Note: the PDK is modified. The flow below ran on IHP SG13G2 with a modified .lib file, in which the cells' delays, pin capacitances and power were randomly rescaled. The results are therefore not those of the original IHP SG13G2. The other PDK files (.lef, .gds, wire RC) are unchanged.

--- config.mk ---
export PLATFORM = ihp-sg13g2
export DESIGN_NAME = shift_chain_arbiter
export DESIGN_NICKNAME = d
export VERILOG_FILES = /design/src/rtl/shift_chain_arbiter.sv
export SDC_FILE = /design/constraint.sdc
export NUM_CORES = 1
export LEC_CHECK = 0
export ABC_CLOCK_PERIOD_IN_PS = 800
export BUFFER_PORTS_ARGS = -buffer_cell sg13g2_buf_2
export CAP_MARGIN = 20
export CORE_MARGIN = 18
export CORE_UTILIZATION = 55
export CTS_BUF_LIST = sg13g2_buf_4 sg13g2_buf_8
export CTS_CLUSTER_DIAMETER = 150
export DETAILED_ROUTE_END_ITERATION = 10
export LIB_FILES = /design/modified/sg13g2_stdcell_typ_1p20V_25C.lib
export PLACE_DENSITY = 0.9
export REMOVE_ABC_BUFFERS = 1
export SLEW_MARGIN = 20
export SYNTH_ARGS = -nofsm -noshare
export SYNTH_HDL_FRONTEND = slang
export SYNTH_SLANG_ARGS = --single-unit
--- constraint.sdc ---
create_clock -name clk -period 0.8 [get_ports clk]
set_input_delay 0 -clock clk [delete_from_list [all_inputs] [get_ports clk]]
set_output_delay 0 -clock clk [all_outputs]
set_load 0.01 [all_outputs]
--- src/rtl/shift_chain_arbiter.sv ---
// Round-robin arbiter sharing one 74LS165 parallel-in/serial-out capture chain among NREQ requesters.
// The granted requester gets one load/shift sequence; the assembled word is returned tagged with its index.
module shift_chain_arbiter #(
  parameter int unsigned NREQ  = 2,
  parameter int unsigned LANES = 2,
  parameter int unsigned BITS  = 8,
  localparam int unsigned SW   = (NREQ > 1) ? $clog2(NREQ) : 1,
  localparam int unsigned DW   = LANES * BITS
) (
  input  logic             clk,
  input  logic             reset,
  input  logic [NREQ-1:0]  req,
  output logic [NREQ-1:0]  gnt,
  output logic             shld,
  output logic             serclk,
  input  logic [LANES-1:0] sdin,
  output logic [DW-1:0]    data,
  output logic [SW-1:0]    data_src,
  output logic             data_valid,
  output logic             busy,
  output logic [4:0]       count
);

  typedef enum logic [1:0] {IDLE, LOAD, SHIFT, DONE} state_t;

  state_t          state_q, state_n;
  logic            load_q, load_n;
  logic [4:0]      bit_q, bit_n;
  logic            phase_q, phase_n;
  logic [SW-1:0]   ptr_q, ptr_n;
  logic [SW-1:0]   src_q, src_n;
  logic [NREQ-1:0] gnt_n;
  logic            busy_n;
  logic            shld_n, serclk_n, shift_q, shift_n;
  logic [4:0]      count_n;

  logic [BITS-1:0] lane_sr [LANES];
  logic [DW-1:0]   data_n;
  logic            capture, last_sample;

  // Round-robin search: rotate the request vector so bit 0 is the pointer position.
  logic [2*NREQ-1:0] req_rot;
  logic              found;
  logic [31:0]       pick_sum;
  logic [SW-1:0]     pick;

  always_comb begin
    req_rot  = {req, req} >> ptr_q;
    found    = 1'b0;
    pick_sum = 32'(ptr_q);
    for (int unsigned i = 0; i < NREQ; i++) begin
      if (!found && req_rot[i]) begin
        found    = 1'b1;
        pick_sum = 32'(ptr_q) + i;
      end
    end
    pick = (pick_sum >= NREQ) ? SW'(pick_sum - NREQ) : SW'(pick_sum);
  end

  always_ff @(posedge clk) begin
    if (reset) begin
      state_q <= IDLE;
      load_q  <= 1'b0;
      bit_q   <= 5'd0;
      phase_q <= 1'b0;
      ptr_q   <= '0;
      src_q   <= '0;
    end else begin
      state_q <= state_n;
      load_q  <= load_n;
      bit_q   <= bit_n;
      phase_q <= phase_n;
      ptr_q   <= ptr_n;
      src_q   <= src_n;
    end
  end

  // Next state plus next values of the registered pins (pins trail the state by one cycle).
  always_comb begin
    state_n  = state_q;
    load_n   = load_q;
    bit_n    = bit_q;
    phase_n  = phase_q;
    ptr_n    = ptr_q;
    src_n    = src_q;
    gnt_n    = gnt;
    busy_n   = busy;
    shld_n   = (state_q != LOAD);
    serclk_n = (state_q == SHIFT) && phase_q;
    count_n  = (state_q == SHIFT) ? bit_q : 5'd0;
    shift_n  = (state_q == SHIFT);
    unique case (state_q)
      IDLE: begin
        gnt_n  = '0;
        busy_n = 1'b0;
        // A grant still showing from the previous transaction forces one idle cycle.
        if (gnt == '0 && found) begin
          gnt_n   = NREQ'(1) << pick;
          busy_n  = 1'b1;
          src_n   = pick;
          load_n  = 1'b0;
          state_n = LOAD;
        end
      end
      LOAD: begin
        if (load_q) begin
          bit_n   = 5'd0;
          phase_n = 1'b0;
          state_n = SHIFT;
        end else begin
          load_n = 1'b1;
        end
      end
      SHIFT: begin
        if (!phase_q) begin
          if (bit_q == 5'(BITS - 1)) state_n = DONE;
          else                       phase_n = 1'b1;
        end else begin
          phase_n = 1'b0;
          bit_n   = bit_q + 5'd1;
        end
      end
      DONE: begin
        ptr_n   = (src_q == SW'(NREQ - 1)) ? '0 : src_q + SW'(1);
        state_n = IDLE;
      end
      default: state_n = IDLE;
    endcase
  end

  always_ff @(posedge clk) begin
    if (reset) begin
      gnt     <= '0;
      busy    <= 1'b0;
      shld    <= 1'b1;
      serclk  <= 1'b0;
      count   <= 5'd0;
      shift_q <= 1'b0;
    end else begin
      gnt     <= gnt_n;
      busy    <= busy_n;
      shld    <= shld_n;
      serclk  <= serclk_n;
      count   <= count_n;
      shift_q <= shift_n;
    end
  end

  // Lanes are sampled while the pins show a shift-phase cycle with serclk low.
  assign capture     = shift_q && !serclk;
  assign last_sample = capture && (count == 5'(BITS - 1));

  always_comb begin
    data_n = data;
    for (int l = 0; l < LANES; l++) begin
      data_n[(LANES-l)*BITS-1 -: BITS] = {lane_sr[l][BITS-2:0], sdin[l]};
    end
  end

  always_ff @(posedge clk) begin
    if (reset) begin
      for (int l = 0; l < LANES; l++) lane_sr[l] <= '0;
      data       <= '0;
      data_src   <= '0;
      data_valid <= 1'b0;
    end else begin
      if (capture) begin
        for (int l = 0; l < LANES; l++) lane_sr[l] <= {lane_sr[l][BITS-2:0], sdin[l]};
      end
      if (last_sample) begin
        data     <= data_n;
        data_src <= src_q;
      end
      data_valid <= last_sample;
    end
  end

endmodule

--- ihp-sg13g2_excerpts/config.mk ---
# From ihp-sg13g2/config.mk (excerpt)
# The design's config.mk overrides what is set with ?=.
export DONT_USE_CELLS += \
sg13g2_lgcp_1 \
sg13g2_sighold \
sg13g2_slgcp_1 \
sg13g2_dfrbp_2
export IO_PLACER_V ?= Metal2
export IO_PLACER_H ?= Metal3
export MIN_ROUTING_LAYER    ?= Metal2
export MAX_ROUTING_LAYER    ?= Metal5
--- ihp-sg13g2_excerpts/tech.lef ---
# From ihp-sg13g2/lef/sg13g2_tech.lef (excerpt)
LAYER Metal1
  TYPE ROUTING ;
  DIRECTION HORIZONTAL ;
  PITCH 0.42 ;
  WIDTH 0.16 ;
END Metal1
LAYER Metal2
  TYPE ROUTING ;
  DIRECTION VERTICAL ;
  PITCH 0.48 ;
  WIDTH 0.20 ;
END Metal2
LAYER Metal3
  TYPE ROUTING ;
  DIRECTION HORIZONTAL ;
  PITCH 0.42 ;
  WIDTH 0.20 ;
END Metal3
LAYER Metal4
  TYPE ROUTING ;
  DIRECTION VERTICAL ;
  PITCH 0.48 ;
  WIDTH 0.20 ;
END Metal4
LAYER Metal5
  TYPE ROUTING ;
  DIRECTION HORIZONTAL ;
  PITCH 0.42 ;
  WIDTH 0.20 ;
END Metal5
# From ihp-sg13g2/lef/sg13g2_stdcell.lef (excerpt)
SITE CoreSite
  CLASS CORE ;
  SIZE 0.48 BY 3.78 ;
END CoreSite
--- ihp-sg13g2_excerpts/setRC.tcl ---
# From ihp-sg13g2/setRC.tcl (excerpt)
# kohm/um and pF/um, for estimates until the routed wires are extracted.
set_layer_rc -layer Metal2 -resistance 2.53519E-03 -capacitance 1.69121E-04
set_layer_rc -layer Metal3 -resistance 1.54329E-03 -capacitance 1.82832E-04
set_layer_rc -layer Metal4 -resistance 6.31424E-04 -capacitance 1.66454E-04
set_layer_rc -layer Metal5 -resistance 6.84051E-04 -capacitance 8.57431E-05
set_wire_rc -signal -resistance 2.07259E-03 -capacitance 1.73072E-04
set_wire_rc -clock -resistance 2.48603E-03 -capacitance 1.44812E-04
--- ihp-sg13g2_excerpts/modified/cells.lib ---
/* modified .lib: these are not the original PDK's values */
/* Excerpt of the modified library that the flow read. Cells: for some kinds of gate, the type with
   the most instances after synthesis of the first run. It also covers part of the worst setup path
   after layout of the first run. Delay tables are given for some arcs of that path, cut to the rows
   and columns near its slews and loads. The other tables are samples, cut to their first index
   points. Everything else is left out. */
/* /design/modified/sg13g2_stdcell_typ_1p20V_25C.lib (modified) */
library (sg13g2_stdcell_typ_1p20V_25C) {
  delay_model : table_lookup;
  capacitive_load_unit (1,pf);
  leakage_power_unit : "1pW";
  time_unit : "1ns";
  voltage_unit : "1V";
  input_threshold_pct_fall : 50;
  input_threshold_pct_rise : 50;
  nom_voltage : 1.2;
  output_threshold_pct_fall : 50;
  output_threshold_pct_rise : 50;
  slew_lower_threshold_pct_fall : 20;
  slew_lower_threshold_pct_rise : 20;
  slew_upper_threshold_pct_fall : 80;
  slew_upper_threshold_pct_rise : 80;
  power_lut_template (POWER_7x7ds1) {
    variable_1 : input_transition_time;
    variable_2 : total_output_net_capacitance;
  }
  lu_table_template (TIMING_DELAY_7x7ds1) {
    variable_1 : input_net_transition;
    variable_2 : total_output_net_capacitance;
  }
  power_lut_template (passive_POWER_7x1ds1) {
    variable_1 : input_transition_time;
  }
  cell (sg13g2_a21oi_1) {
    area : 9.072;
    cell_leakage_power : 224.375;
    pin (Y) {
      direction : "output";
      function : "!((A1*A2)+B1)";
      max_capacitance : 0.3;
      timing () {
        related_pin : "A1";
        timing_sense : negative_unate;
        timing_type : combinational;
        cell_rise (TIMING_DELAY_7x7ds1) {
          index_1 ("0.0186, 0.0966, 0.174");
          index_2 ("0.001, 0.0234");
          values ( \
            "0.032368, 0.123305", \
            "0.050127, 0.145702", \
            "0.0598483, 0.164532" \
          );
        }
      }
      internal_power () {
        related_pin : "B1";
        rise_power (POWER_7x7ds1) {
          index_1 ("0.0186, 0.0966");
          index_2 ("0.001, 0.0234, 0.039");
          values ( \
            "0.00385836, 0.00462819, 0.00455718", \
            "0.0037561, 0.00420002, 0.00428265" \
          );
        }
      }
    }
    pin (A1) {
      direction : "input";
      capacitance : 0.00409893;
    }
    pin (A2) {
      direction : "input";
      capacitance : 0.00414731;
    }
    pin (B1) {
      direction : "input";
      capacitance : 0.00391447;
    }
  }
  cell (sg13g2_and2_1) {
    area : 9.072;
    cell_leakage_power : 169.26;
    pin (X) {
      direction : "output";
      function : "(A*B)";
      max_capacitance : 0.3;
      timing () {
        related_pin : "A";
        timing_sense : positive_unate;
        timing_type : combinational;
        cell_rise (TIMING_DELAY_7x7ds1) {
          index_1 ("0.0186, 0.0966, 0.174");
          index_2 ("0.001, 0.0234, 0.039");
          values ( \
            "0.053038, 0.108066, 0.143028", \
            "0.0787898, 0.134596, 0.169498", \
            "0.0956888, 0.152156, 0.187238" \
          );
        }
      }
    }
    pin (A) {
      direction : "input";
      capacitance : 0.00330533;
    }
    pin (B) {
      direction : "input";
      capacitance : 0.00329696;
    }
  }
  cell (sg13g2_buf_1) {
    area : 7.2576;
    cell_leakage_power : 207.396;
    pin (X) {
      direction : "output";
      function : "A";
      max_capacitance : 0.3;
      timing () {
        related_pin : "A";
        timing_sense : positive_unate;
        timing_type : combinational;
        cell_rise (TIMING_DELAY_7x7ds1) {
          index_1 ("0.0186, 0.0966");
          index_2 ("0.0234, 0.039, 0.0648");
          values ( \
            "0.069189, 0.0953346, 0.138491", \
            "0.0895368, 0.115725, 0.158814" \
          );
        }
      }
    }
    pin (A) {
      direction : "input";
      capacitance : 0.0027387;
    }
  }
  cell (sg13g2_dfrbpq_1) {
    area : 48.9888;
    cell_leakage_power : 730.038;
    pin (Q) {
      direction : "output";
      function : "IQ";
      max_capacitance : 0.3;
      timing () {
        related_pin : "CLK";
        timing_sense : non_unate;
        timing_type : rising_edge;
        cell_fall (TIMING_DELAY_7x7ds1) {
          index_1 ("0.0186, 0.0966");
          index_2 ("0.001, 0.0234");
          values ( \
            "0.109542, 0.148474", \
            "0.136245, 0.175266" \
          );
        }
      }
    }
    pin (CLK) {
      direction : "input";
      capacitance : 0.0034344;
      internal_power () {
        rise_power (passive_POWER_7x1ds1) {
          index_1 ("0.0186, 0.0966");
          values ( \
            "0.0135876, 0.0131124" \
          );
        }
      }
    }
    pin (D) {
      direction : "input";
      capacitance : 0.00176033;
    }
    pin (RESET_B) {
      direction : "input";
      capacitance : 0.00630746;
    }
    ff (IQ,IQN) {
      clear : "RESET_B'";
      clocked_on : "CLK";
      next_state : "D";
    }
  }
  cell (sg13g2_inv_1) {
    area : 5.4432;
    cell_leakage_power : 82.5342;
    pin (Y) {
      direction : "output";
      function : "!(A)";
      max_capacitance : 0.3;
      timing () {
        related_pin : "A";
        timing_sense : negative_unate;
        timing_type : combinational;
        cell_rise (TIMING_DELAY_7x7ds1) {
          index_1 ("0.0186, 0.0966");
          index_2 ("0.001, 0.0234");
          values ( \
            "0.0123388, 0.0509381", \
            "0.0239, 0.0764274" \
          );
        }
      }
    }
    pin (A) {
      direction : "input";
      capacitance : 0.00358431;
    }
  }
  cell (sg13g2_mux2_1) {
    area : 18.144;
    cell_leakage_power : 583.823;
    pin (X) {
      direction : "output";
      function : "(!S*A0)+(S*A1)";
      max_capacitance : 0.3;
      timing () {
        related_pin : "A0";
        timing_sense : positive_unate;
        timing_type : combinational;
        cell_rise (TIMING_DELAY_7x7ds1) {
          index_1 ("0.0186, 0.0966, 0.174");
          index_2 ("0.001, 0.0234, 0.039");
          values ( \
            "0.0816506, 0.154637, 0.200513", \
            "0.118354, 0.191684, 0.23766", \
            "0.14333, 0.217583, 0.263707" \
          );
        }
      }
    }
    pin (A0) {
      direction : "input";
      capacitance : 0.00375374;
    }
    pin (A1) {
      direction : "input";
      capacitance : 0.00389422;
    }
    pin (S) {
      direction : "input";
      capacitance : 0.00681792;
    }
  }
  cell (sg13g2_nand2_1) {
    area : 7.2576;
    cell_leakage_power : 113.744;
    pin (Y) {
      direction : "output";
      function : "!(A*B)";
      max_capacitance : 0.3;
      timing () {
        related_pin : "B";
        timing_sense : negative_unate;
        timing_type : combinational;
        cell_fall (TIMING_DELAY_7x7ds1) {
          index_1 ("0.0186, 0.0966");
          index_2 ("0.001, 0.0234");
          values ( \
            "0.022439, 0.082032", \
            "0.0382044, 0.105638" \
          );
        }
      }
      internal_power () {
        related_pin : "B";
        rise_power (POWER_7x7ds1) {
          index_1 ("0.0186, 0.0966, 0.174");
          index_2 ("0.001, 0.0234, 0.039");
          values ( \
            "0.00343349, 0.00369318, 0.00364974", \
            "0.00316497, 0.00345357, 0.00346272", \
            "0.00336975, 0.00334503, 0.00341034" \
          );
        }
      }
    }
    pin (A) {
      direction : "input";
      capacitance : 0.00392486;
    }
    pin (B) {
      direction : "input";
      capacitance : 0.00405024;
    }
  }
  cell (sg13g2_nor2_1) {
    area : 7.2576;
    cell_leakage_power : 99.5082;
    pin (Y) {
      direction : "output";
      function : "!(A+B)";
      max_capacitance : 0.3;
    }
    pin (A) {
      direction : "input";
      capacitance : 0.00443939;
    }
    pin (B) {
      direction : "input";
      capacitance : 0.00426183;
    }
  }
  cell (sg13g2_nor4_2) {
    area : 21.7728;
    pin (Y) {
      direction : "output";
      function : "!(A+B+C+D)";
      max_capacitance : 0.6;
      timing () {
        related_pin : "C";
        timing_sense : negative_unate;
        timing_type : combinational;
        cell_rise (TIMING_DELAY_7x7ds1) {
          index_1 ("0.0186, 0.0966");
          index_2 ("0.001, 0.0468");
          values ( \
            "0.0667874, 0.267549", \
            "0.0840705, 0.286619" \
          );
        }
      }
    }
    pin (A) {
      direction : "input";
      capacitance : 0.00840796;
    }
    pin (B) {
      direction : "input";
      capacitance : 0.00834705;
    }
    pin (C) {
      direction : "input";
      capacitance : 0.00828121;
    }
    pin (D) {
      direction : "input";
      capacitance : 0.0080796;
    }
  }
  cell (sg13g2_o21ai_1) {
    area : 9.072;
    cell_leakage_power : 158.3;
    pin (Y) {
      direction : "output";
      function : "!((A1+A2)*B1)";
      max_capacitance : 0.3;
      timing () {
        related_pin : "A1";
        timing_sense : negative_unate;
        timing_type : combinational;
        cell_rise (TIMING_DELAY_7x7ds1) {
          index_1 ("0.0186, 0.0966");
          index_2 ("0.001, 0.0234, 0.039");
          values ( \
            "0.046789, 0.156539, 0.231689", \
            "0.0667438, 0.179222, 0.25457" \
          );
        }
      }
    }
    pin (A1) {
      direction : "input";
      capacitance : 0.00448416;
    }
    pin (A2) {
      direction : "input";
      capacitance : 0.004443;
    }
    pin (B1) {
      direction : "input";
      capacitance : 0.00426881;
    }
  }
  cell (sg13g2_or2_1) {
    area : 9.072;
    cell_leakage_power : 207.96;
    pin (X) {
      direction : "output";
      function : "(A+B)";
      max_capacitance : 0.3;
      timing () {
        related_pin : "A";
        timing_sense : positive_unate;
        timing_type : combinational;
        cell_rise (TIMING_DELAY_7x7ds1) {
          index_1 ("0.0186, 0.0966");
          index_2 ("0.001, 0.0234, 0.039");
          values ( \
            "0.0326927, 0.0709578, 0.0961489", \
            "0.0542476, 0.0928162, 0.118038" \
          );
        }
      }
    }
    pin (A) {
      direction : "input";
      capacitance : 0.00350563;
    }
    pin (B) {
      direction : "input";
      capacitance : 0.00326191;
    }
  }
  cell (sg13g2_tiehi) {
    area : 7.2576;
    cell_leakage_power : 116.713;
    pin (L_HI) {
      direction : "output";
      function : "1";
    }
  }
  cell (sg13g2_xnor2_1) {
    area : 14.5152;
    cell_leakage_power : 389.534;
    pin (Y) {
      direction : "output";
      function : "!(A^B)";
      max_capacitance : 0.3;
      timing () {
        related_pin : "A";
        timing_sense : non_unate;
        timing_type : combinational;
        cell_rise (TIMING_DELAY_7x7ds1) {
          index_1 ("0.0186, 0.0966, 0.174");
          index_2 ("0.001, 0.0234, 0.039");
          values ( \
            "0.0467806, 0.160317, 0.237658", \
            "0.0704665, 0.187981, 0.265636", \
            "0.0851806, 0.211876, 0.290201" \
          );
        }
      }
    }
    pin (A) {
      direction : "input";
      capacitance : 0.00832025;
    }
    pin (B) {
      direction : "input";
      capacitance : 0.0075307;
    }
  }
}
Results with the modified .lib:
Cells and area after synthesis of the first run, for the excerpt's cell types --
Cells by type:
- dfrbpq_1 | count 54, area 2645.4 sq um
- nand2_1 | count 53, area 384.7 sq um
- a21oi_1 | count 41, area 372.0 sq um
- nor2_1 | count 11, area 79.8 sq um
- buf_1 | count 8, area 58.1 sq um
- inv_1 | count 5, area 27.2 sq um
- and2_1 | count 4, area 36.3 sq um
- xnor2_1 | count 3, area 43.5 sq um
- o21ai_1 | count 2, area 18.1 sq um
- nor4_2 | count 1, area 21.8 sq um
- mux2_1 | count 1, area 18.1 sq um
- or2_1 | count 1, area 9.1 sq um
- tiehi | count 1, area 7.3 sq um
- other types (10) | count 45, area 428.2 sq um
- all cells | count 230, area 4149.5 sq um

Slew, load and delay along the final worst setup path of the first run --
Loads are pin plus wire capacitance. Wire resistance can move a delay away from a plain table lookup.
Start of the path: path kind register to register, clock arrival at the launching flip-flop 0.1355 ns
Arc by arc:
- dfrbpq_1 | timing arc CLK -> Q, edge in and out rise -> fall, wire delay to the input 0.0000 ns, input transition 0.0317 ns, output load 0.0136 pF, cell delay 0.1359 ns, output arrival 0.2714 ns
- nand2b_2 | timing arc A_N -> Y, edge in and out fall -> fall, wire delay to the input 0.0001 ns, input transition 0.0355 ns, output load 0.0120 pF, cell delay 0.0751 ns, output arrival 0.3466 ns
- nor4_2 | timing arc C -> Y, edge in and out fall -> rise, wire delay to the input 0.0001 ns, input transition 0.0320 ns, output load 0.0084 pF, cell delay 0.1022 ns, output arrival 0.4489 ns
- buf_2 | timing arc A -> X, edge in and out rise -> rise, wire delay to the input 0.0001 ns, input transition 0.0961 ns, output load 0.0295 pF, cell delay 0.0823 ns, output arrival 0.5312 ns
- buf_1 | timing arc A -> X, edge in and out rise -> rise, wire delay to the input 0.0004 ns, input transition 0.0425 ns, output load 0.0382 pF, cell delay 0.1000 ns, output arrival 0.6316 ns
- nand2_1 | timing arc B -> Y, edge in and out rise -> fall, wire delay to the input 0.0003 ns, input transition 0.0965 ns, output load 0.0058 pF, cell delay 0.0526 ns, output arrival 0.6845 ns
- a21oi_1 | timing arc A1 -> Y, edge in and out fall -> rise, wire delay to the input 0.0000 ns, input transition 0.0326 ns, output load 0.0052 pF, cell delay 0.0526 ns, output arrival 0.7371 ns
At the end point: arrival time 0.7372 ns, required time 0.8473 ns, setup slack 0.1101 ns

Results with the modified .lib:
==> impl_metrics.py, run 1 <==
metrics = {
    "clocking": {
        "htreeDepth": 3,
        "tritoncts": "done",
        "cts-root-buf": "buf_4",
        "numCtsBuffers": 9,
        "cts_resized": 0,
        "cts.clk_slew.worst_paths_ps": 30,
        "clock_sinks": 54,
        "cts.repair_timing.setup_buffer_count": 0,
        "cts-hold-fix-buffers": 4,
        "clk_latency_ps": 140,
        "clk_path_buf_depth": 2,
    },
    "pwr": {
        "p_per_area_nw_per_um2": 1170,
        "finalPower_mw": 5.97,
        "leakagePower_nw": 279,
        "peakVddDrop_v": 0.0117,
    },
    "timing": {
        "drv_slew": 0,
        "setup_viol": 0,
        "finalCritPeriodShare_pct": 86.2,
        "fin_skew_ps": 2.61,
        "fanout_violations": 0,
        "min_period_ps": 690,
        "relSlewSlack_pct": 90.9,
        "hold_viol": 0,
        "fmax_ghz": 1.45,
        "grt_setup_unrepaired": "false",
        "hold_slack_ps": 28.4,
        "timing.final.ws_setup_ps": 110,
        "worstMarginPinSlew_ps": 227,
    },
    "cells_and_area": {
        "synthToLayoutAreaGrowth_pct": 23.2,
        "antenna_cells": 0,
        "drive_gt1_share_pct": 13.2,
        "nets": 347,
        "fillers": 340,
    },
    "synthesis": {
        "syn_area_per_cell_sq_um": 18.0,
        "synth_top_cells_by_area": "dfrbpq_1, nand2_1, a21oi_1",
        "ys_types": 23,
        "yosys.area_share.simple_pct": 22.4,
        "synth_ff_type": "dfrbpq_1",
        "synth_comb_area_leader": "simple AND/OR/NAND/NOR gates",
        "yosysWarnings": 1,
        "synth_top_area_share_pct": 63.8,
        "synthMuxAreaShare_pct": 0.437,
        "synth.top_cells.by_count": "dfrbpq_1, nand2_1, a21oi_1",
        "yosysTopAreaCell": "dfrbpq_1",
        "post-synth-top-count-cell": "dfrbpq_1",
        "synth_cells": 230,
        "ys_ff_latch": 54,
        "ys_seq_area_share_pct": 63.8,
        "synth_xor_area_share_pct": 1.05,
        "synth_compound_area_share_pct": 9.66,
        "synthesis.area_sq_um": 4150,
    },
    "grt": {
        "antenna_found_initial": 0,
        "grt_max_degree": 9,
        "grt_use_total_pct": 6.07,
        "grt_remaining_overflow": 0,
        "grt_pass1_wl_um": 10300,
        "grt_pass1_vias": 1739,
    },
    "setup_path": {
        "slowest_delay_ps": 140,
        "crit_arrival_ps": 740,
        "worst-endpoint-required_ps": 850,
        "crit_chain": "nand2b_2, nor4_2, buf_2, buf_1, nand2_1, a21oi_1",
        "path_class": "flip-flop to flip-flop",
        "critical-path-slowest-cell": "dfrbpq_1",
        "start_kind": "flip-flop",
        "critPathCaptureType": "flip-flop",
        "cp_max_fo": 8,
    },
    "detailed_routing": {
        "wl_per_cell_um": 18.3,
        "ant_nets": 0,
        "via_per_inst": 4.99,
        "drtIter0Drc": 75,
        "drc": 0,
        "first_pass_iters": 4,
        "vias": 1702,
        "drt_wl_total_um": 6250,
    },
    "run": {
        "cap_violations": 0,
    },
    "floorplan": {
        "dieArea_sq_um": 15100,
        "core_area_sq_um": 7190,
        "start_util_pct": 57.8,
        "fp-row-count": 22,
        "ios": 34,
        "die_w_um": 123,
        "die_y_um": 123,
        "taps": 0,
    },
    "placement": {
        "dp_slack_ps": 117,
        "numPortBuffers": 33,
        "place_congestion": 0.468,
        "dp_hpwl_um": 4940,
    },
    "worst_hold_path": {
        "hp-class": "input pin to flip-flop",
    },
    "outcome": {
        "status": "complete, no violations",
    },
}
## cells in the final DEF (no fill, tap or decap)
cell	netlist	layout
nor2b_1	3	3
nand3_1	3	3
mux2_1	1	1
dlygate4sd3_1	0	4
xnor2_1	3	3
o21ai_1	2	2
and3_1	1	1
nand2b_1	23	23
nor4_1	3	3
buf_2	2	34
buf_4	0	9
and2_1	4	4
a22oi_1	1	1
nand2b_2	1	1
nand2_1	53	53
a21oi_1	41	41
dfrbpq_1	54	54
nor2_1	11	11
inv_1	5	7
or2_1	1	1
nand3b_1	1	1
buf_1	8	19
nor3_1	7	7
nor4_2	1	1
tiehi	1	54
## flip-flops by register name, summed over array words and instances, names as in the netlist, 2 cells and up
signal	count
data	16
lane_sr	14
bit_q	5
count	5
gnt	2
state_q	2
## final timing paths
check | from | endpoint | slack [ps] | depth (start not counted)
setup / recovery | serclk | data[15] | 110 | 6
hold reg to reg | lane_sr[0][14] | data[7] | 210 | 2
hold / removal | req[0] | src_q | 30 | 4
setup reg to reg | serclk | data[15] | 110 | 6
## critical path: cells and delay by family, from the launching register on
| kind | cells | cell delay [ps] |
|---|---|---|
| and+or+nand+nor | 3 | 230 |
| buffers and inverters | 2 | 180 |
| DFF | 1 | 140 |
| AOI/OAI and AO/OA | 1 | 50 |
## where the power goes
| part | internal [mW] | switching (mW) | total, mW |
|---|---|---|---|
| registers | 4.57 | 0.0341 | 4.60 |
| clock network | 0.465 | 0.625 | 1.09 |
| logic | 0.114 | 0.163 | 0.277 |
| total | 5.15 | 0.822 | 5.97 |
## cells by family (layout without fill, tap and decap cells)
logic type | count (synthesis) | count (layout)
XOR/XNOR | 3 | 3
AO/OA/AOI/OAI | 44 | 44
flip-flops | 54 | 54
AND/OR/NAND/NOR | 112 | 112
buffers and inverters | 15 | 73
other | 1 | 54
multiplexers | 1 | 1
## metrics by stage
stage / area, sq um / util (%) / instances / TNS (ps)
4_1_cts: 5110 / 71.1 / 341 / 0
2_1_floorplan: 4460 / - / 273 / -6710
3_3_place_gp: 4900 / 68.3 / 326 / 0
6_report: 5110 / 71.1 / 341 / 0
5_1_grt: 5110 / 71.1 / 341 / 0
3_5_place_dp: 4900 / 68.3 / 326 / 0
## layout make-up
| cell class | instances | area (sq um) | area share [%] |
|---|---|---|---|
| Timing Repair Buffer | 57 | 512 | 10.0 |
| Inverter | 5 | 27.2 | 0.532 |
| Clock buffer | 9 | 131 | 2.56 |
| Tie cell | 54 | 392 | 7.67 |
| Multi-Input combinational cell | 160 | 1390 | 27.3 |
| Sequential cell | 54 | 2650 | 51.8 |
| Clock inverter | 2 | 10.9 | 0.213 |
## layer usage
| metal | vias to the layer above | track usage [%] | wire (um) |
|---|---|---|---|
| Metal5 | - | 0 | 0 |
| Metal4 | 0 | 0 | 249 |
| Metal3 | 48 | 7.74 | 2330 |
| Metal2 | 685 | 17.9 | 3670 |
| Metal1 | 969 | - | - |
Note: power is estimated with default switching activity, not from simulation.
==> inputs of run 2 (changes only) <==
--- a/config.mk
+++ b/config.mk
@@ -5,7 +5,7 @@
 export SDC_FILE = /design/constraint.sdc
 export NUM_CORES = 1
 export LEC_CHECK = 0
-export ABC_CLOCK_PERIOD_IN_PS = 800
+export ABC_CLOCK_PERIOD_IN_PS = 900
 export BUFFER_PORTS_ARGS = -buffer_cell sg13g2_buf_2
 export CAP_MARGIN = 20
 export CORE_MARGIN = 18
==> constraint.sdc (replaced) <==
create_clock -name clk -period 0.9 [get_ports clk]
set_input_delay 0.18 -clock clk [delete_from_list [all_inputs] [get_ports clk]]
set_output_delay 0.18 -clock clk [all_outputs]
set_load 0.01 [all_outputs]
Results with the modified .lib:
==> run 2 against run 1 <==
Against the previous run: via count rose by 1.8%; core utilization fell by 1.2 points; setup slack improved by 18 ps; critical endpoint unchanged.
==> impl_metrics.py, run 2 (synthesis results as in run 1) <==
metrics = {
    "cells_and_area": {
        "fillers": 363,
        "drive_gt1_share_pct": 14.1,
        "antenna_cells": 0,
        "seq_area_sq_um": 2650,
        "reg.largest.list": "data x16, lane_sr x14",
        "synthToLayoutAreaGrowth_pct": 21.2,
        "largest-register": "data",
        "final_core_utilization_pct": 70.0,
        "layout_common_cells": "dfrbpq_1, tiehi, nand2_1",
        "multi_input_area_sq_um": 1390,
        "largest_reg_flops": 16,
        "nets": 340,
    },
    "floorplan": {
        "die_y_um": 123,
        "die_w_um": 123,
        "start_util_pct": 57.8,
        "dieArea_sq_um": 15100,
        "ios": 34,
        "taps": 0,
        "core_area_sq_um": 7190,
        "fp-row-count": 22,
    },
    "timing": {
        "setup_viol": 0,
        "min_period_ps": 772,
        "fanout_violations": 0,
        "worstMarginPinSlew_ps": 261,
        "drv_slew": 0,
        "grt_setup_unrepaired": "false",
        "finalCritPeriodShare_pct": 85.7,
        "relSlewSlack_pct": 89.6,
        "fmax_ghz": 1.30,
        "fin_skew_ps": 1.63,
        "hold_viol": 0,
        "hold_slack_ps": 149,
        "finalSetupTns_ps": 0,
    },
    "clocking": {
        "clk_latency_ps": 140,
        "cts-root-buf": "buf_4",
        "cts.clk_slew.worst_paths_ps": 30,
        "tritoncts": "done",
        "clk_path_buf_depth": 2,
        "cts_resized": 0,
        "numCtsBuffers": 9,
        "cts-hold-fix-buffers": 0,
        "htreeDepth": 3,
        "clock_sinks": 54,
        "cts.repair_timing.setup_buffer_count": 0,
    },
    "detailed_routing": {
        "first_pass_iters": 4,
        "wl_metal4_um": 198,
        "drtIter0Drc": 104,
        "ant_nets": 0,
        "drt_wl_total_um": 6320,
        "drt-metal2-wl_um": 3760,
        "via_per_inst": 5.19,
        "drc": 0,
        "vias": 1733,
        "wl_per_cell_um": 18.9,
        "wl_metal3_um": 2370,
    },
    "worst_hold_path": {
        "hp-class": "input pin to flip-flop",
        "holdCritStartpoint": "reset",
        "whs_endpoint": "bit_q[0]",
        "worstHoldPathCells": 2,
    },
    "setup_path": {
        "critical_path.reg2reg.startpoint": "serclk",
        "ff2ff_path_depth": 6,
        "start_kind": "flip-flop",
        "critPathCaptureType": "flip-flop",
        "worst-endpoint-required_ps": 950,
        "cp_max_fo": 8,
        "reg2reg_slack_ps": 130,
        "path_class": "flip-flop to flip-flop",
        "r2r-end": "data[15]",
        "crit_arrival_ps": 830,
    },
    "run": {
        "cap_violations": 0,
    },
    "grt": {
        "antenna_found_initial": 0,
        "grt_use_total_pct": 6.07,
        "grt_max_degree": 9,
        "grt_pass1_wl_um": 10300,
        "grt_remaining_overflow": 0,
        "grt_pass1_vias": 1676,
    },
    "pwr": {
        "leakagePower_nw": 283,
        "finalPower_mw": 5.29,
        "peakVddDrop_v": 0.00891,
        "p_per_area_nw_per_um2": 1050,
    },
    "placement": {
        "dp_hpwl_um": 5030,
        "place_congestion": 0.466,
        "numPortBuffers": 33,
    },
    "outcome": {
        "status": "complete, no violations",
    },
}
## run 2: changes by cell type in the layout (fill, tap and decap cells not counted), sizes merged
cell and change:
buf -3, dlygate4sd3 -4
## run 2: critical path: stages (launching register included)
cell and delay, ps:
dfrbpq_1 130, nand2b_2 120, nor4_2 130, buf_2 100, buf_1 100, nand2b_1 70, a21oi_1 40
## run 2: metrics by stage
step / instance area (sq um) / worst slack (ps) / std cells
2_1_floorplan: 4460 / -273 / 273
3_3_place_gp: 4890 / 175 / 323
3_5_place_dp: 4890 / 138 / 323
4_1_cts: 5030 / 131 / 334
5_1_grt: 5030 / 52.2 / 334
6_report: 5030 / 128 / 334
## run 2: worst max path at each step
stage / slack (ps) / depth (start not counted) / start / endpoint
finish: 130 / 6 / serclk / data[15]
floorplan: -270 / 4 / serclk / data[0]
global route: 50 / 6 / serclk / data[9]
detailed placement: 140 / 6 / serclk / data[15]
global placement: 170 / 6 / serclk / data[15]
CTS: 130 / 6 / serclk / data[15]
## run 2: routing by layer
metal / track usage, % / vias up / part of all wire [%]
Metal5: 0 / - / 0
Metal4: 0 / 0 / 3.1
Metal3: 7.90 / 38 / 37
Metal2: 17.7 / 738 / 59
Metal1: - / 957 / -
## run 2: layout make-up
cell class	count	area share, %
multi-input combinational	160	27.7
clock buffer	9	2.60
timing repair buffer	50	8.52
sequential	54	52.6
clock inverter	2	0.217
tie	54	7.80
inverter	5	0.541
## run 2: report_power, final
part	total [mW]	switching, mW	internal (mW)
sequential	4.09	0.0295	4.06
combinational	0.232	0.143	0.0896
clock	0.963	0.550	0.413
==> inputs of run 3 (changes only) <==
--- a/config.mk
+++ b/config.mk
@@ -15,6 +15,7 @@
 export DETAILED_ROUTE_END_ITERATION = 10
 export LIB_FILES = /design/modified/sg13g2_stdcell_typ_1p20V_25C.lib
 export PLACE_DENSITY = 0.9
+export RECOVER_POWER = 50
 export REMOVE_ABC_BUFFERS = 1
 export SLEW_MARGIN = 20
 export SYNTH_ARGS = -nofsm -noshare
Results with the modified .lib:
==> run 3 against run 2 <==
Against the previous run: worst hold slack barely moved; first-iteration DRC count is 5.8% higher; setup slack hardly changed; critical path depth is the same; cell count unchanged; core utilization down 0.71 points; non-clock buffer count unchanged; critical path type unchanged.
==> impl_metrics.py, run 3 (synthesis results as in run 1) <==
metrics = {
    "clocking": {
        "htreeDepth": 3,
        "cts.clk_slew.worst_paths_ps": 30,
        "tritoncts": "done",
        "clk_path_buf_depth": 2,
        "clk_latency_ps": 140,
        "clock_sinks": 54,
        "cts.repair_timing.setup_buffer_count": 0,
        "cts-root-buf": "buf_4",
        "cts_resized": 0,
        "cts-hold-fix-buffers": 0,
        "numCtsBuffers": 9,
    },
    "setup_path": {
        "path_class": "flip-flop to flip-flop",
        "cp_max_fo": 8,
        "worst-endpoint-required_ps": 950,
        "critical_path.startpoint": "serclk",
        "critical_path.reg2reg.startpoint": "serclk",
        "crit_arrival_ps": 830,
        "critPathCaptureType": "flip-flop",
        "start_kind": "flip-flop",
    },
    "cells_and_area": {
        "fin_cells": 334,
        "fillers": 376,
        "largest_reg_flops": 16,
        "layout_common_cells": "dfrbpq_1, tiehi, nand2_1",
        "synthToLayoutAreaGrowth_pct": 19.9,
        "nets": 340,
        "drive_gt1_share_pct": 5.69,
        "final_area_sq_um": 4980,
        "largest-register": "data",
        "reg.largest.list": "data x16, lane_sr x14",
        "antenna_cells": 0,
    },
    "grt": {
        "metal3_usage_pct": 7.90,
        "grt_max_degree": 9,
        "gr-usage-metal4_pct": 0,
        "grt_pass1_wl_um": 10300,
        "grt_remaining_overflow": 0,
        "grt_pass1_vias": 1676,
        "antenna_found_initial": 0,
        "grt_use_metal2_pct": 17.7,
        "grt_use_total_pct": 6.07,
        "top_usage_layer": "Metal2",
    },
    "pwr": {
        "p_per_area_nw_per_um2": 1060,
        "leakagePower_nw": 283,
        "finalPower_mw": 5.29,
        "peakVddDrop_v": 0.00888,
    },
    "outcome": {
        "status": "complete, no violations",
    },
    "placement": {
        "place_congestion": 0.466,
        "placed_cell_area_sq_um": 4890,
        "numPortBuffers": 33,
        "dp_hpwl_um": 5030,
        "placed_cells": 323,
    },
    "timing": {
        "setup_viol": 0,
        "drv_slew": 0,
        "grt_setup_unrepaired": "false",
        "fin_skew_ps": 1.42,
        "hold_slack_ps": 149,
        "finalSetupTns_ps": 0,
        "fanout_violations": 0,
        "finalCritPeriodShare_pct": 85.8,
        "hold_viol": 0,
        "relSlewSlack_pct": 89.8,
        "fmax_ghz": 1.30,
        "min_period_ps": 772,
        "worstMarginPinSlew_ps": 257,
    },
    "detailed_routing": {
        "via_per_inst": 5.17,
        "first_pass_iters": 4,
        "drt_wl_total_um": 6300,
        "vias": 1728,
        "ant_nets": 0,
        "wl_per_cell_um": 18.9,
        "drc": 0,
        "drtIter0Drc": 110,
    },
    "floorplan": {
        "fp-row-count": 22,
        "die_y_um": 123,
        "start_util_pct": 57.8,
        "core_area_sq_um": 7190,
        "dieArea_sq_um": 15100,
        "die_w_um": 123,
        "ios": 34,
        "taps": 0,
    },
    "worst_hold_path": {
        "holdCritStartpoint": "reset",
        "hp-class": "input pin to flip-flop",
    },
    "run": {
        "cap_violations": 0,
    },
}
[run 3: area by class of cell]
cell class	instances	area, sq um	area share (%)
clock buffer	9	131	2.62
clock inverter	2	10.9	0.219
inverter	5	27.2	0.547
sequential	54	2650	53.2
tie	54	392	7.87
timing repair buffer	50	377	7.58
multi-input combinational	160	1390	28.0
[run 3: worst paths after layout]
kind / to / slack (ps) / depth (start not counted)
hold / removal: bit_q[0] / 150 / 2
setup reg to reg: data[15] / 130 / 6
setup / recovery: data[15] / 130 / 6
hold reg to reg: data[8] / 210 / 2
[run 3: worst max-delay path: stages, from the launching register on]
cell and delay, ps:
dfrbpq_1 140, nand2b_2 120, nor4_2 130, buf_2 100
buf_1 100, nand2b_1 70, a21oi_1 40
[run 3: through the flow]
stage | setup WS, ps | util (%)
after global routing | 54.0 | 69.3
after global placement | 175 | 68.0
after floorplan | -273 | -
after CTS | 131 | 70.0
after detailed placement | 138 | 68.0
final | 128 | 69.3
[run 3: report_power, final]
| group | switching [mW] | internal, mW | total [mW] |
|---|---|---|---|
| sequential | 0.0290 | 4.06 | 4.09 |
| clock | 0.552 | 0.413 | 0.965 |
| combinational | 0.143 | 0.0854 | 0.228 |
| total | 0.724 | 4.56 | 5.29 |
[run 3: routing by layer]
metal   vias to the layer above  wire length, um  part of all wire [%]
Metal5                        -                0                     0
Metal4                        0              205                   3.3
Metal3                       49             2360                    37
Metal2                      723             3730                    59
Metal1                      956                -                     -
